[src/rtl/alu16_sequencer.sv]
// alu16_sequencer: runs the SM83 16-bit arithmetic ops (ADD HL,rr / INC rr /
// DEC rr / ADD SP,e8) as a low-byte pass followed by a high-byte pass through
// the shared 8-bit ALU, then hands the 16-bit result and ZNHC flags back.
// Optional build macro: ALU16_BACK_TO_BACK_EN lets a new START be taken in the
// DONE state so ops can issue every 3 cycles instead of every 4.
module alu16_sequencer (
  input  logic        CLK,
  input  logic        RST,
  input  logic        START,
  input  logic [1:0]  OP,
  input  logic [15:0] OPA,
  input  logic [15:0] OPB,
  input  logic [3:0]  FLAGS_CUR,
  output logic        BUSY,
  output logic        DONE,
  output logic [15:0] RESULT,
  output logic [3:0]  FLAGS_NEW,
  output logic [4:0]  ALU_FUN,
  output logic [7:0]  ALU_A,
  output logic [7:0]  ALU_B,
  output logic [3:0]  ALU_FLAGS_IN,
  input  logic [7:0]  ALU_OUT,
  input  logic [3:0]  ALU_FLAGS_OUT
);

  localparam logic [4:0] FUN_ADD = 5'b00000;
  localparam logic [4:0] FUN_ADC = 5'b00001;
  localparam logic [4:0] FUN_SUB = 5'b00010;
  localparam logic [4:0] FUN_SBC = 5'b00011;

  localparam logic [1:0] OP_ADD16 = 2'd0;
  localparam logic [1:0] OP_INC16 = 2'd1;
  localparam logic [1:0] OP_DEC16 = 2'd2;
  localparam logic [1:0] OP_ADDSP = 2'd3;

  typedef enum logic [1:0] {S_IDLE, S_LO, S_HI, S_DONE} state_t;

  state_t      state;
  state_t      state_next;
  logic        accept;
  logic [1:0]  op_q;
  logic [15:0] opa_q;
  logic [15:0] opb_q;
  logic [3:0]  flags_cur_q;
  logic [7:0]  lo_byte_q;
  logic [1:0]  lo_hc_q;
  logic [3:0]  flags_final;
  logic        unused_alu_zn;

  // Only H and C from the ALU are ever consumed; Z/N are recomputed per op.
  assign unused_alu_zn = ^ALU_FLAGS_OUT[3:2];

  // A START is taken in IDLE, and also in DONE when back-to-back issue is built in.
  always_comb begin
    accept = 1'b0;
`ifdef ALU16_BACK_TO_BACK_EN
    accept = START && ((state == S_IDLE) || (state == S_DONE));
`else
    accept = START && (state == S_IDLE);
`endif
  end

  // State register with synchronous reset.
  always_ff @(posedge CLK) begin
    if (RST) state <= S_IDLE;
    else     state <= state_next;
  end

  // Next-state sequencing: IDLE -> LO -> HI -> DONE -> IDLE (or LO on accept).
  always_comb begin
    state_next = state;
    case (state)
      S_IDLE:  if (accept) state_next = S_LO;
      S_LO:    state_next = S_HI;
      S_HI:    state_next = S_DONE;
      S_DONE:  state_next = accept ? S_LO : S_IDLE;
      default: state_next = S_IDLE;
    endcase
  end

  // Drive the 8-bit ALU: low byte in LO, high byte with carry/borrow in HI, zeros otherwise.
  always_comb begin
    ALU_FUN      = FUN_ADD;
    ALU_A        = 8'h00;
    ALU_B        = 8'h00;
    ALU_FLAGS_IN = 4'b0000;
    case (state)
      S_LO: begin
        ALU_A = opa_q[7:0];
        case (op_q)
          OP_INC16: begin ALU_FUN = FUN_ADD; ALU_B = 8'h01;       end
          OP_DEC16: begin ALU_FUN = FUN_SUB; ALU_B = 8'h01;       end
          default:  begin ALU_FUN = FUN_ADD; ALU_B = opb_q[7:0];  end
        endcase
      end
      S_HI: begin
        ALU_A        = opa_q[15:8];
        ALU_FLAGS_IN = {3'b000, lo_hc_q[0]};
        case (op_q)
          OP_ADD16: begin ALU_FUN = FUN_ADC; ALU_B = opb_q[15:8];     end
          OP_INC16: begin ALU_FUN = FUN_ADC; ALU_B = 8'h00;           end
          OP_DEC16: begin ALU_FUN = FUN_SBC; ALU_B = 8'h00;           end
          default:  begin ALU_FUN = FUN_ADC; ALU_B = {8{opb_q[7]}};   end
        endcase
      end
      default: ;
    endcase
  end

  // Final ZNHC selection, evaluated while the high-byte pass is on the ALU.
  always_comb begin
    flags_final = flags_cur_q;
    case (op_q)
      OP_ADD16: flags_final = {flags_cur_q[3], 1'b0, ALU_FLAGS_OUT[1], ALU_FLAGS_OUT[0]};
      OP_ADDSP: flags_final = {1'b0, 1'b0, lo_hc_q[1], lo_hc_q[0]};
      default:  flags_final = flags_cur_q;
    endcase
  end

  // Operand capture on accept, low-byte capture after LO, result/flags commit after HI.
  always_ff @(posedge CLK) begin
    if (RST) begin
      op_q        <= 2'd0;
      opa_q       <= 16'h0000;
      opb_q       <= 16'h0000;
      flags_cur_q <= 4'b0000;
      lo_byte_q   <= 8'h00;
      lo_hc_q     <= 2'b00;
      RESULT      <= 16'h0000;
      FLAGS_NEW   <= 4'b0000;
    end else begin
      if (accept) begin
        op_q        <= OP;
        opa_q       <= OPA;
        opb_q       <= OPB;
        flags_cur_q <= FLAGS_CUR;
      end
      if (state == S_LO) begin
        lo_byte_q <= ALU_OUT;
        lo_hc_q   <= ALU_FLAGS_OUT[1:0];
      end
      if (state == S_HI) begin
        RESULT    <= {ALU_OUT, lo_byte_q};
        FLAGS_NEW <= flags_final;
      end
    end
  end

  assign BUSY = (state == S_LO) || (state == S_HI);
  assign DONE = (state == S_DONE);

endmodule

[config.mk]
export PLATFORM = asap7
export DESIGN_NAME = alu16_sequencer
export DESIGN_NICKNAME = d
export VERILOG_FILES = /design/src/rtl/alu16_sequencer.sv
export SDC_FILE = /design/constraint.sdc
export NUM_CORES = 1
export LEC_CHECK = 0
export BUFFER_PORTS_ARGS = -buffer_cell BUFx2_ASAP7_75t_R
export CAP_MARGIN = 10
export CORE_MARGIN = 2.5
export CORE_UTILIZATION = 52
export CORNER = TC
export CTS_CLUSTER_SIZE = 20
export DETAILED_ROUTE_END_ITERATION = 8
export PLACE_DENSITY_LB_ADDON = 0.1
export RECOVER_POWER = 100
export SYNTH_ARGS = -nofsm -noshare
export SYNTH_HDL_FRONTEND = slang
export SYNTH_SLANG_ARGS = --single-unit
[constraint.sdc]
# times in ps, capacitances in fF
create_clock -name CLK -period 435 [get_ports CLK]
set_input_delay 0 -clock CLK [delete_from_list [all_inputs] [get_ports CLK]]
set_output_delay 0 -clock CLK [all_outputs]
set_load 10 [all_outputs]
[asap7_excerpts/config.mk]
# Excerpt of asap7/config.mk
# The design's config.mk overrides what is set with ?=.
export DONT_USE_CELLS          = *x1p*_ASAP7* *xp*_ASAP7*
export DONT_USE_CELLS          += SDF* ICG*
export IO_PLACER_H             ?= M4
export IO_PLACER_V             ?= M5
export MIN_ROUTING_LAYER       ?= M2
export MIN_CLK_ROUTING_LAYER   ?= M4
export MAX_ROUTING_LAYER       ?= M7
[asap7_excerpts/tech.lef]
# Excerpt of asap7/lef/asap7_tech_1x_201209.lef
LAYER M2
  TYPE ROUTING ;
  DIRECTION HORIZONTAL ;
  WIDTH 0.018 ;
  PITCH 0.045 0.036 ;
END M2
LAYER M3
  TYPE ROUTING ;
  DIRECTION VERTICAL ;
  PITCH 0.036 ;
  WIDTH 0.018 ;
END M3
LAYER M4
  TYPE ROUTING ;
  DIRECTION HORIZONTAL ;
  PITCH 0.048 ;
  WIDTH 0.024 ;
END M4
LAYER M5
  TYPE ROUTING ;
  DIRECTION VERTICAL ;
  PITCH 0.048 ;
  WIDTH 0.024 ;
END M5
LAYER M6
  TYPE ROUTING ;
  DIRECTION HORIZONTAL ;
  PITCH 0.064 ;
  WIDTH 0.032 ;
END M6
LAYER M7
  TYPE ROUTING ;
  DIRECTION VERTICAL ;
  PITCH 0.064 ;
  WIDTH 0.032 ;
  TYPE ROUTING ;
  DIRECTION VERTICAL ;
END M7
# Excerpt of asap7/lef/asap7sc7p5t_28_R_1x_220121a.lef
SITE asap7sc7p5t
  CLASS CORE ;
  SIZE 0.054 BY 0.270 ;
END asap7sc7p5t
[asap7_excerpts/setRC.tcl]
# Excerpt of asap7/setRC.tcl
# Resistance in kohm and capacitance in fF, per um of wire. Final timing uses extracted values instead.
set_layer_rc -layer M2 -resistance 4.62311E-02 -capacitance 1.84542E-01
set_layer_rc -layer M3 -resistance 3.63251E-02 -capacitance 1.53955E-01
set_layer_rc -layer M4 -resistance 2.03083E-02 -capacitance 1.89434E-01
set_layer_rc -layer M5 -resistance 1.93005E-02 -capacitance 1.71593E-01
set_layer_rc -layer M6 -resistance 1.18619E-02 -capacitance 1.76146E-01
set_layer_rc -layer M7 -resistance 1.25311E-02 -capacitance 1.47030E-01
set_wire_rc -signal -resistance 3.23151E-02 -capacitance 1.73323E-01
set_wire_rc -clock -resistance 5.13971E-02 -capacitance 1.44549E-01
[asap7_excerpts/cells.lib]
/* An excerpt, not the whole library; the values are those that the flow read. It holds, for a
   selection of cell families, the type with the most instances after synthesis (run 1). Some cells
   of the worst setup path after synthesis (run 1) are included. Delay tables are given for some
   arcs of that path. Of an arc's conditions, only those that set its delay on the path are kept.
   Units and nominal conditions, the same in each file, are given once. Other cells, attributes and
   tables are omitted. */
/* asap7/lib/NLDM/asap7sc7p5t_AO_RVT_TT_nldm_211120.lib.gz */
library (asap7sc7p5t_AO_RVT_TT_nldm_211120) {
  delay_model : table_lookup;
  capacitive_load_unit (1,ff);
  leakage_power_unit : "1pW";
  time_unit : "1ps";
  voltage_unit : "1V";
  nom_temperature : 25;
  nom_voltage : 0.7;
  operating_conditions (PVT_0P7V_25C) {
    process : 1;
    temperature : 25;
    voltage : 0.7;
  }
  lu_table_template (delay_template_7x7_x1) {
    variable_1 : input_net_transition;
    variable_2 : total_output_net_capacitance;
  }
  cell (AO32x1_ASAP7_75t_R) {
    area : 0.11664;
    pin (Y) {
      direction : output;
      function : "(A1 * A2 * A3) + (B1 * B2)";
      timing () {
        related_pin : "B2";
        timing_sense : positive_unate;
        timing_type : combinational;
        when : "(A1 * A2 * !A3 * B1)";
        cell_rise (delay_template_7x7_x1) {
          index_1 ("5, 10, 20, 40, 80, 160, 320");
          index_2 ("0.72, 1.44, 2.88, 5.76, 11.52, 23.04, 46.08");
          values ( \
            "22.6965, 26.6416, 33.3191, 45.265, 68.1687, 113.601, 204.324", \
            "23.8189, 27.7718, 34.4384, 46.3885, 69.2966, 114.725, 205.456", \
            "26.075, 30.023, 36.6939, 48.6538, 71.5708, 117.01, 207.738", \
            "30.0345, 34.0447, 40.776, 52.785, 75.7383, 121.17, 211.9", \
            "36.021, 40.1772, 47.0888, 59.2653, 82.3312, 127.814, 218.505", \
            "44.5226, 48.9554, 56.1078, 68.466, 91.602, 137.29, 228.046", \
            "55.4938, 60.3708, 68.0421, 80.8343, 104.246, 149.85, 240.488" \
          );
        }
      }
    }
    pin (A1) {
      direction : input;
      capacitance : 0.502399;
    }
    pin (A2) {
      direction : input;
      capacitance : 0.416872;
    }
    pin (A3) {
      direction : input;
      capacitance : 0.465327;
    }
    pin (B1) {
      direction : input;
      capacitance : 0.443051;
    }
    pin (B2) {
      direction : input;
      capacitance : 0.401133;
    }
  }
}
/* asap7/lib/NLDM/asap7sc7p5t_INVBUF_RVT_TT_nldm_220122.lib.gz */
library (asap7sc7p5t_INVBUF_RVT_TT_nldm_211120) {
  lu_table_template (delay_template_7x7_x1) {
    variable_1 : input_net_transition;
    variable_2 : total_output_net_capacitance;
  }
  cell (BUFx2_ASAP7_75t_R) {
    area : 0.0729;
    leakage_power () {
      value : 136.426;
    }
    pin (Y) {
      direction : output;
      function : "A";
    }
    pin (A) {
      direction : input;
      capacitance : 0.534279;
    }
  }
  cell (INVx1_ASAP7_75t_R) {
    area : 0.04374;
    leakage_power () {
      value : 51.1588;
    }
    pin (Y) {
      direction : output;
      function : "!A";
    }
    pin (A) {
      direction : input;
      capacitance : 0.619928;
    }
  }
  cell (INVx2_ASAP7_75t_R) {
    area : 0.05832;
    pin (Y) {
      direction : output;
      function : "!A";
      timing () {
        related_pin : "A";
        timing_sense : negative_unate;
        timing_type : combinational;
        cell_rise (delay_template_7x7_x1) {
          index_1 ("5, 10, 20, 40, 80, 160, 320");
          index_2 ("1.44, 2.88, 5.76, 11.52, 23.04, 46.08, 92.16");
          values ( \
            "6.49347, 9.41474, 15.2047, 26.5584, 49.3146, 94.8683, 185.85", \
            "8.27935, 11.1874, 16.9408, 28.3718, 51.0889, 96.5722, 187.521", \
            "11.0707, 14.8192, 20.7805, 32.1129, 54.7735, 100.292, 191.147", \
            "14.8689, 20.0835, 27.8112, 39.6002, 62.1793, 107.58, 198.812", \
            "20.0249, 27.2426, 38.1003, 53.869, 77.4781, 122.866, 213.88", \
            "27.0267, 36.9854, 52.263, 74.0819, 105.708, 153.744, 243.782", \
            "36.7686, 50.5268, 71.2707, 101.886, 145.512, 209.626, 305.512" \
          );
        }
      }
    }
    pin (A) {
      direction : input;
      capacitance : 1.19281;
    }
  }
}
/* asap7/lib/NLDM/asap7sc7p5t_OA_RVT_TT_nldm_211120.lib.gz */
library (asap7sc7p5t_OA_RVT_TT_nldm_211120) {
  cell (OA211x2_ASAP7_75t_R) {
    area : 0.11664;
    leakage_power () {
      value : 158.446;
    }
    pin (Y) {
      direction : output;
      function : "(A1 * B * C) + (A2 * B * C)";
    }
    pin (A1) {
      direction : input;
      capacitance : 0.488092;
    }
    pin (A2) {
      direction : input;
      capacitance : 0.516908;
    }
    pin (B) {
      direction : input;
      capacitance : 0.393812;
    }
    pin (C) {
      direction : input;
      capacitance : 0.404454;
    }
  }
}
/* asap7/lib/NLDM/asap7sc7p5t_SEQ_RVT_TT_nldm_220123.lib */
library (asap7sc7p5t_SEQ_RVT_TT_nldm_220123) {
  cell (DFFHQNx1_ASAP7_75t_R) {
    area : 0.2916;
    leakage_power () {
      value : 229.737;
    }
    pin (QN) {
      direction : output;
      function : "IQN";
    }
    pin (CLK) {
      direction : input;
      capacitance : 0.474736;
    }
    pin (D) {
      direction : input;
      capacitance : 0.558822;
    }
    ff (IQN,IQNN) {
      clocked_on : "CLK";
      next_state : "!D";
    }
  }
}
/* asap7/lib/NLDM/asap7sc7p5t_SIMPLE_RVT_TT_nldm_211120.lib.gz */
library (asap7sc7p5t_SIMPLE_RVT_TT_nldm_211120) {
  cell (NAND2x1_ASAP7_75t_R) {
    area : 0.08748;
    leakage_power () {
      value : 91.2355;
    }
    pin (Y) {
      direction : output;
      function : "(!A) + (!B)";
    }
    pin (A) {
      direction : input;
      capacitance : 0.990183;
    }
    pin (B) {
      direction : input;
      capacitance : 0.990331;
    }
  }
}
# Cells and area after synthesis (run 1), for the excerpt's cell types
[synth_cell_usage] cell_type="DFFHQNx1" n=70 total_area_um2=20.412
[synth_cell_usage] cell_type="OA211x2" n=67 total_area_um2=7.815
[synth_cell_usage] cell_type="NAND2x1" n=45 total_area_um2=3.937
[synth_cell_usage] cell_type="INVx1" n=37 total_area_um2=1.618
[synth_cell_usage] cell_type="BUFx2" n=25 total_area_um2=1.822
[synth_cell_usage] cell_type="AO32x1" n=1 total_area_um2=0.117
[synth_cell_usage] cell_type="INVx2" n=1 total_area_um2=0.058
[synth_cell_usage] cell_type="other types (17)" n=77 total_area_um2=8.223
[synth_cell_usage] cell_type="all cells" n=323 total_area_um2=44.002

# Slew, load and delay along the worst setup path after synthesis (run 1)
# OpenSTA, ideal clock, no wires.
[synth_path_start] path_type="flip-flop to output port" launch_clk_at_ps=0.0
[synth_path_arcs] cell_type="DFFHQNx1" pins="CLK -> QN" edge_in_out="rise -> fall" in_slew_ps=0.0 output_load_fF=3.57 arc_delay_ps=60.2
[synth_path_arcs] cell_type="INVx2" pins="A -> Y" edge_in_out="fall -> rise" in_slew_ps=39.3 output_load_fF=2.12 arc_delay_ps=17.2
[synth_path_arcs] cell_type="NAND2x1" pins="A -> Y" edge_in_out="rise -> fall" in_slew_ps=19.4 output_load_fF=1.15 arc_delay_ps=12.0
[synth_path_arcs] cell_type="BUFx2" pins="A -> Y" edge_in_out="fall -> fall" in_slew_ps=16.9 output_load_fF=6.51 arc_delay_ps=32.2
[synth_path_arcs] cell_type="NAND2x1" pins="A -> Y" edge_in_out="fall -> rise" in_slew_ps=26.2 output_load_fF=11.48 arc_delay_ps=61.0
[synth_path_arcs] cell_type="AO32x1" pins="B2 -> Y" edge_in_out="rise -> rise" in_slew_ps=107.4 output_load_fF=10.00 arc_delay_ps=79.4
[synth_capture] t_arrival_ps=262.0 required_ps=435.0 slack_ps=173.0

==> results of run 1 <==
==> worst max-delay path, cell delays in order (launching register included) <==
cell and delay (ps):
DFFHQNx1 92, INVx1 59, OR3x1 41, BUFx3 75
NAND2x1 42, OA211x2 35, BUFx2 20
==> cell type report <==
| class | count | area share, % |
|---|---|---|
| inverter | 38 | 2.69 |
| multi-input combinational | 180 | 30.7 |
| sequential | 70 | 32.8 |
| tie | 6 | 0.421 |
| tap | 66 | 3.09 |
| timing repair buffer | 236 | 27.7 |
| clock inverter | 4 | 0.515 |
| clock buffer | 12 | 2.06 |
==> where the power goes <==
group / switching, W / internal (W)
Sequential: 0.0000130 / 0.000213
Clock: 0.0000721 / 0.0000541
Combinational: 0.0000793 / 0.0000652
==> Yosys cell counts (all sizes together), types with 2 or more instances <==
cell type  number  share of area [%]
NOR2            2               0.40
NAND2          47                9.6
OA211          67                 18
AO21           11                2.2
OA21            7                1.6
BUF            34                6.2
DFFHQN         70                 46
OAI22          15                5.0
INV            38                3.8
AND2            3               0.60
OR3            19                3.8
OA222           2               0.80
==> what timing repair did <==
| action | in CTS | in global routing |
|---|---|---|
| hold buffers | 102 | 39 |
| endpoints found under the hold margin | 59 | 26 |
| gates resized for setup | 0 | 1 |
| endpoints found under the setup margin | 0 | 14 |
| setup buffers | 0 | 0 |
==> metrics by stage <==
stage	cells	util (%)	hold slack [ps]	setup slack [ps]	total power, W
after floorplan	328	-	-5.29	173	0.000332
after global placement	455	62.1	13.4	74.9	0.000350
after detailed placement	455	62.1	13.5	73.1	0.000351
after CTS	573	73.2	-37.4	8.52	0.000487
after global routing	612	76.6	0.354	17.9	0.000510
final	612	76.6	2.07	30.7	0.000497
==> cell families after synthesis <==
logic type	after synthesis	share of synthesized area (%)
xor gates and xnor gates	1	0.364
DFF	70	46.4
other	1	0.0994
AOI/OAI and AO/OA	105	28.1
buffers and inverters	72	10.0
and+or+nand+nor	74	15.0
==> state kept, by name, indices dropped and copies added (netlist names) <==
signal	flops
FLAGS_NEW	4
RESULT	16
flags_cur_q	4
lo_byte_q	8
lo_hc_q	2
op_q	2
opa_q	16
opb_q	16
state	2
==> routing by layer <==
metal	GRT usage (%)	share of wire, %	up-vias	wire length (um)
M6	0	0	0	0
M4	3.76	11	61	137
M2	13.3	33	2023	398
M7	0	0	-	0
M1	-	-	1546	-
M5	3.67	6.9	0	83
M3	12.9	49	233	585
==> final timing paths <==
| kind | endpoint | slack, ps | depth (start not counted) |
|---|---|---|---|
| hold reg to reg | RESULT[5]$_SDFFE_PP0P_ | 72 | 2 |
| setup / recovery | opa_q[9]$_SDFFE_PP0P_ | 31 | 6 |
| setup reg to reg | opa_q[9]$_SDFFE_PP0P_ | 31 | 6 |
| hold / removal | RESULT[10]$_SDFFE_PP0P_ | 2 | 4 |
==> summary.txt, run 1 <==
Outcome
  – Status: finished clean

Finish
  – Layout cell share with drive strength beyond 1: a little over 60%
  – Post-route cell area: 62.3 um2
  – Register area: just over 20 um2
  – Layout filler cell count: 408
  – Most frequent cells in the layout: BUFx2, DFFHQNx1, OA211x2
  – Multi-input logic area: between 15 and 20 um2
  – # diodes: 0
  – Most common cell after layout, fill and taps aside: BUFx2
  – Nets: roughly 590
  – Area Overhead vs Synth: 41.6%

GRT
  – First-pass GRT wire length: 1.76 mm
  – Vias in the first global route: 3563
  – Overall routing resource usage: a little under 7%
  – GR Overflow Total: 0
  – Largest net degree at the start of global routing: 77

Floorplan
  – Vert. Die Dim: 14.2 um
  – Die Wd: between 10 and 15 um
  – Ports: 100
  – Starting Density: 54.1%
  – Core Rows: 33
  – Area of the core: 81.3 um2
  – Full die area: 202 um2

Pwr
  – Leakage power total: 55.5 nW
  – Maximum VDD drop: 2.52 mV
  – Cell Pwr Density: about 8000 nW/um2

Critical path
  – Critical Path RT: 487 ps
  – Type of the worst setup path: register to register
  – Setup crit end kind: register
  – Reg2Reg Launch Point: state[0]$_SDFFE_PP0P_
  – Critical path startpoint: state[0]$_SDFFE_PP0P_
  – Data arrival, critical path: 457 ps
  – Startpoint Class: register
  – Worst-path fanout max: 76

Clocking
  – CTS Buf Count: 9
  – Clk slew on worst S/H paths: between 30 and 40 ps
  – CTS tree: done
  – Root buffer cell: BUFx2
  – Worst-Skew Late Latency: about 65 ps
  – CTS Sinks: 70
  – Max clock buf depth: 2
  – H-tree depth: 3

Drt
  – Routed WL: 1.20 mm
  – DR WL/cell: 1.97 um
  – Via/cell ratio: 6.31
  – Vias: 3863
  – DR iter-0 viols: between 100 and 150
  – DRC errors left: 0
  – First-pass DRT Iterations: 4
  – Final ANT Viol Nets: 0

Logic synthesis
  – Share of flip-flops with an asynchronous set or reset: 0%
  – Post-synth design cell area: 44.0 um2
  – Avg Cell Area, Syn: 0.136 um2
  – Synth cell types: 24
  – Post-synthesis register bit count: 70
  – Ys flop type: DFFHQNx1
  – Register area share after synthesis: 46.4%
  – YS warnings: 1
  – Mapped Cells: 323

Timing
  – Worst Tran Pin Value: roughly 260 ps
  – Hold Violations, Final: 0
  – Final slew viol count: 0
  – Fin crit share: around 93%
  – Max Freq: 2.47 GHz
  – Clock skew: 5.72 ps
  – Slew margin rel.: ~20%
  – Post-layout min period: 404 ps
  – RSZ-0062 raised after global routing: false
  – Final setup fails: 0
  – Setup TNS: 0 ps

Place
  – Placed inst area: 50.5 um2
  – Final GP Congestion: 0.530
  – Hpwl dp: 746 um
  – IO Port Bufs: 91

Worst hold path
  – Hold WC Path Type: primary input to register
  – Hold Path Origin: ALU_OUT[2]

Run
  – Max-cap viol count: 0
No activity file was read; power rests on OpenSTA's default activity.
==> run 2, diff against run 1 <==
Settings changed: MAX_ROUTING_LAYER set to M5.
Clock period 435 ps to 379 ps, I/O delays scaled along.
==> run 2 against run 1 <==
Against the previous run: final cell count increased by 0.16%; non-clock buffer count up 1; setup slack worse by 4.8 ps; combinational power grew 16%; first-iteration DRC count rose by 2.0%; sequential cell count did not move; sequential share of layout area decreased by 0.14 points; via count fell by 0.70%; core utilization increased by 0.27 points; critical path type is now register to output port; count of clock-buffer cells in the layout is 3 higher.
==> summary.txt, run 2 (synthesis results as in run 1) <==
Outcome
  – Status: finished clean (unchanged)

Finish
  – Most frequent cells in the layout: BUFx2, DFFHQNx1, OA211x2 (unchanged)
  – Most common cell after layout, fill and taps aside: BUFx2 (unchanged)
  – Post-route cell area: 62.5 um2 (was 62.3 um2)
  – Nets: 595 (was 594)
  – Area Overhead vs Synth: 42.0% (was 41.6%)
  – Layout filler cell count: 402 (was 408)
  – Final core occ: 76.9% (was 76.6%)
  – Layout cell share with drive strength beyond 1: 61.6% (was 61.7%)
  – Largest regs: RESULT x16, opa_q x16, opb_q x16 (unchanged)
  – # diodes: 0 (unchanged)

Clocking
  – Root buffer cell: BUFx2 (unchanged)
  – Post-CTS Setup Bufs: 0 (unchanged)
  – CTS Sinks: 70 (unchanged)
  – CTS tree: done (unchanged)
  – Max clock buf depth: 2 (unchanged)
  – CTS Buf Count: 9 (unchanged)
  – Worst-Skew Late Latency: 63 ps (was 65 ps)
  – Clk slew on worst S/H paths: 37 ps (was 38 ps)
  – H-tree depth: 3 (unchanged)

Timing
  – Setup TNS: 0 ps (unchanged)
  – Slew margin rel.: 24.9% (was 20.2%)
  – Max Freq: 2.83 GHz
  – RSZ-0062 raised after global routing: false (unchanged)
  – Clock skew: 5.30 ps (was 5.72 ps)
  – Hold Violations, Final: 0 (unchanged)
  – Final slew viol count: 0 (unchanged)
  – Fin crit share: roughly 93%
  – Final setup fails: 0 (unchanged)
  – Worst Tran Pin Value: 240 ps (was 255 ps)
  – Post-layout min period: around 350 ps

Critical path
  – Worst-path fanout max: 23 (was 76)
  – Type of the worst setup path: register to output port (was register to register)
  – Startpoint Class: register (unchanged)
  – Critical Path RT: 379 ps (was 487 ps)
  – Setup crit end kind: output port (was register)
  – Data arrival, critical path: 353 ps (was 457 ps)

Pwr
  – Cell internal pwr: 0.000396 W (was 0.000332 W)
  – Maximum VDD drop: 2.77 mV (was 2.52 mV)
  – Leakage power total: 55.9 nW (was 55.5 nW)
  – Switching power: 0.000183 W (was 0.000164 W)
  – Sequential power share: 44.5% (was 45.5%)
  – Combinational share of power: 28.9% (was 29.1%)
  – Cell Pwr Density: 9270 nW/um2 (was 7980 nW/um2)
  – Clock Power Share: 26.6% (was 25.4%)
  – Switching Share: 31.6% (was 33.1%)

Floorplan
  – Full die area: 202 um2 (unchanged)
  – Starting Density: 54.1% (unchanged)
  – Ports: 100 (unchanged)
  – Core Rows: 33 (unchanged)
  – Die Wd: 14.2 um (unchanged)
  – Vert. Die Dim: 14.2 um (unchanged)
  – Area of the core: 81.3 um2 (unchanged)

Place
  – Hpwl dp: 758 um (was 746 um)
  – Placed inst area: 50.6 um2 (was 50.5 um2)
  – Final GP Congestion: 0.578 (was 0.530)
  – IO Port Bufs: 91 (unchanged)

Drt
  – Wire length on M2: 401 um (was 398 um)
  – Via/cell ratio: 6.26 (was 6.31)
  – Vias: 3836 (was 3863)
  – Routed WL: 1.18 mm (was 1.20 mm)
  – DRC errors left: 0 (unchanged)
  – Final ANT Viol Nets: 0 (unchanged)
  – First-pass DRT Iterations: 4 (unchanged)
  – M4 wire len: 135 um (was 137 um)
  – M3 wire length: 571 um (was 585 um)
  – DR WL/cell: 1.93 um (was 1.97 um)
  – DR iter-0 viols: 104 (was 102)

GRT
  – Overall routing resource usage: 8.73% (was 6.84%)
  – First-pass GRT wire length: 1.72 mm (was 1.76 mm)
  – GR Overflow Total: 0 (unchanged)
  – Largest net degree at the start of global routing: 77 (unchanged)
  – Vias in the first global route: 3537 (was 3563)

Run
  – Max-cap viol count: 0 (unchanged)

Worst hold path
  – Hold WC Path Type: primary input to register (unchanged)
-- run 2: stage by stage --
stage / hold slack [ps] / power (W) / worst slack, ps / instances
6_report: 3.50 / 0.000580 / 25.9 / 613
5_1_grt: 0.570 / 0.000594 / 8.53 / 613
4_1_cts: -37.0 / 0.000569 / 24.4 / 574
3_5_place_dp: 13.6 / 0.000403 / 90.9 / 456
3_3_place_gp: 13.2 / 0.000402 / 92.1 / 456
2_1_floorplan: -5.29 / 0.000381 / 117 / 328
-- run 2: power groups by stage --
stage,clock network (W),logic [W],registers (W)
3_3_place_gp,0,0.000135,0.000267
3_5_place_dp,0,0.000135,0.000267
6_report,0.000154,0.000168,0.000258
2_1_floorplan,0,0.000116,0.000265
4_1_cts,0.000153,0.000157,0.000258
5_1_grt,0.000160,0.000174,0.000259
-- run 2: final timing paths --
path,end,startpoint,cells past startpoint,slack [ps]
setup reg to reg,opa_q[6]$_SDFFE_PP0P_,state[0]$_SDFFE_PP0P_,6,35
hold reg to reg,RESULT[4]$_SDFFE_PP0P_,lo_byte_q[4]$_SDFFE_PP0P_,2,71
hold / removal,RESULT[14]$_SDFFE_PP0P_,ALU_OUT[6],4,3
setup / recovery,ALU_A[5],state[1]$_SDFFE_PP0P_,5,26
-- run 2: final cells by class --
type / count / area (um2) / area share, %
flip-flops and latches: 70 / 20.4 / 32.7
multi-input cells: 180 / 19.1 / 30.6
repair buffers: 237 / 17.3 / 27.7
well taps: 66 / 1.92 / 3.08
clock buffers: 15 / 1.68 / 2.68
inverters: 38 / 1.68 / 2.68
tie cells: 6 / 0.262 / 0.420
clock inverters: 1 / 0.0729 / 0.117
-- run 2: what timing repair did --
item	4_1_cts	5_1_grt
endpoints found under the hold margin	59	26
hold buffers	102	39
gates resized for setup	0	0
-- run 2: per-layer routing --
layer	part of all wire, %	vias to the layer above	track usage, %
M1	-	1548	-
M2	34	2005	12.4
M3	48	219	13.1
M4	11	64	4.17
M5	6.3	0	3.22
M6	0	0	-
M7	0	-	-
-- run 2: critical path, stage by stage, from the launching register on --
cell and delay (ps):
DFFHQNx1 63, INVx2 34, NAND2x1 59, BUFx3 65, OAI22x1 22, BUFx2 40
==> run 3, diff against run 2 <==
Settings changed: CELL_PAD_IN_SITES_DETAIL_PLACEMENT set to 0, CELL_PAD_IN_SITES_GLOBAL_PLACEMENT set to 1, CORE_UTILIZATION 52 to 41.
==> run 3 against run 2 <==
Against the previous run: first-iteration DRC count fell by 21%; count of clock-buffer cells in the layout fell by 2; global-route usage fell by 1.3 points; critical endpoint is now ALU_B[7]; highest routed layer unchanged.
==> summary.txt, run 3 (synthesis results as in run 1) <==
Outcome
  – Status: finished clean (unchanged)

Finish
  – Most frequent cells in the layout: BUFx2, DFFHQNx1, OA211x2 (unchanged)
  – Largest regs: RESULT x16, opa_q x16, opb_q x16 (unchanged)
  – Layout cell share with drive strength beyond 1: 61.2% (was 61.6%)
  – Layout filler cell count: 596 (was 402)
  – # diodes: 0 (unchanged)
  – Most common cell after layout, fill and taps aside: BUFx2 (unchanged)
  – Nets: 587 (was 595)
  – Area Overhead vs Synth: 40.5% (was 42.0%)

Critical path
  – Startpoint Class: register (unchanged)
  – Setup crit end kind: output port (unchanged)
  – Data arrival, critical path: 349 ps (was 353 ps)
  – Worst-path fanout max: 15 (was 23)
  – Type of the worst setup path: register to output port (unchanged)
  – Critical Path RT: 379 ps (about the same)

GRT
  – Overall routing resource usage: 7.46% (was 8.73%)
  – First-pass GRT wire length: 1.72 mm (unchanged)
  – GR Overflow Total: 0 (unchanged)
  – Largest net degree at the start of global routing: 77 (unchanged)
  – Vias in the first global route: 3419 (was 3537)

Floorplan
  – Area of the core: 103 um2 (was 81.3 um2)
  – Vert. Die Dim: 15.4 um (was 14.2 um)
  – Starting Density: 42.7% (was 54.1%)
  – Die Wd: 15.4 um (was 14.2 um)
  – Full die area: 236 um2 (was 202 um2)
  – Core Rows: 37 (was 33)
  – Ports: 100 (unchanged)

Pwr
  – Cell Pwr Density: 8900 nW/um2 (was 9270 nW/um2)
  – Leakage power total: 54.8 nW (was 55.9 nW)
  – Maximum VDD drop: 2.90 mV (was 2.77 mV)

Place
  – Hpwl dp: 770 um (was 758 um)
  – IO Port Bufs: 91 (unchanged)
  – Final GP Congestion: 0.544 (was 0.578)

Drt
  – Wire length on M2: 414 um (was 401 um)
  – M4 wire len: 136 um (was 135 um)
  – Routed WL: 1.15 mm (was 1.18 mm)
  – Final ANT Viol Nets: 0 (unchanged)
  – First-pass DRT Iterations: 4 (unchanged)
  – DR iter-0 viols: 82 (was 104)
  – Vias: 3730 (was 3836)
  – DRC errors left: 0 (unchanged)
  – DR WL/cell: 1.89 um (was 1.93 um)
  – Via/cell ratio: 6.11 (was 6.26)
  – M3 wire length: 512 um (was 571 um)

Timing
  – Worst Tran Pin Value: 194 ps (was 240 ps)
  – Hold_ws: 2.95 ps (was 3.50 ps)
  – RSZ-0062 raised after global routing: false (unchanged)
  – Slew margin rel.: 39.3% (was 24.9%)
  – Hold Violations, Final: 0 (unchanged)
  – Fin crit share: 92.0% (was 93.2%)
  – Final setup fails: 0 (unchanged)
  – Post-layout min period: 349 ps (was 353 ps)
  – Setup TNS: 0 ps (unchanged)
  – Clock skew: 5.67 ps (was 5.30 ps)
  – Final slew viol count: 0 (unchanged)
  – Max Freq: 2.87 GHz (was 2.83 GHz)

Clocking
  – Clk slew on worst S/H paths: 34 ps (was 37 ps)
  – CTS tree: done (unchanged)
  – CTS Sinks: 70 (unchanged)
  – CTS Buf Count: 9 (unchanged)
  – Worst-Skew Late Latency: 62 ps (was 63 ps)
  – H-tree depth: 3 (unchanged)
  – Post-CTS Setup Bufs: 0 (unchanged)
  – Root buffer cell: BUFx2 (unchanged)
  – Max clock buf depth: 2 (unchanged)

Run
  – Max-cap viol count: 0 (unchanged)

Worst hold path
  – Hold WC Path Type: primary input to register (unchanged)
-- run 3: final cells by class --
cell class / count / area, um2 / area share, %
sequential: 70 / 20.4 / 33.0
multi-input combinational: 180 / 19.2 / 31.1
timing repair buffer: 229 / 16.8 / 27.2
tap: 74 / 2.16 / 3.49
inverter: 38 / 1.69 / 2.74
clock buffer: 13 / 1.30 / 2.10
tie: 6 / 0.262 / 0.425
-- run 3: routing by layer --
| metal | global-route usage [%] | share of wire (%) | vias up |
|---|---|---|---|
| M1 | - | - | 1529 |
| M2 | 11.0 | 36 | 1948 |
| M3 | 10.3 | 44 | 193 |
| M4 | 3.90 | 12 | 60 |
| M5 | 3.17 | 7.7 | 0 |
| M6 | - | 0 | 0 |
| M7 | - | 0 | - |
-- run 3: report_power, final --
group	total, W	internal [W]	leakage, nW	switching (W)
Combinational	0.000164	0.0000733	37.5	0.0000905
Sequential	0.000258	0.000245	15.7	0.0000135
Clock	0.000128	0.0000554	1.50	0.0000725
Total	0.000550	0.000373	54.8	0.000176
-- run 3: worst paths after layout --
path	startpoint	endpoint	slack, ps	cells past startpoint
worst min-delay path	ALU_FLAGS_OUT[1]	lo_hc_q[1]$_SDFFE_PP0P_	3	4
worst min register to register	lo_byte_q[1]$_SDFFE_PP0P_	RESULT[1]$_SDFFE_PP0P_	73	2
worst max-delay path	state[0]$_SDFFE_PP0P_	ALU_B[7]	30	5
worst max register to register	state[0]$_SDFFE_PP0P_	opb_q[15]$_SDFFE_PP0P_	50	6
-- run 3: through the flow --
step	cells	total power, W	utilization [%]	instance area (um2)	setup slack (ps)
floorplan	328	0.000381	-	44.2	117
global placement	464	0.000403	49.3	50.8	48.7
detailed placement	464	0.000403	49.3	50.8	48.6
CTS	578	0.000545	57.8	59.5	26.5
global route	610	0.000566	60.0	61.8	9.94
finish	610	0.000550	60.0	61.8	30.2
-- run 3: repair_timing --
action,4_1_cts,5_1_grt
endpoints found under the hold margin,58,26
endpoints found under the setup margin,1,0
hold buffers,101,32
gates resized for setup,1,0
-- run 3: critical path: stages, from the launching register on --
cell and delay, ps:
DFFHQNx1 71, INVx1 46, NAND2x2 60, NAND2x1 29, AO32x1 39, BUFx2 36
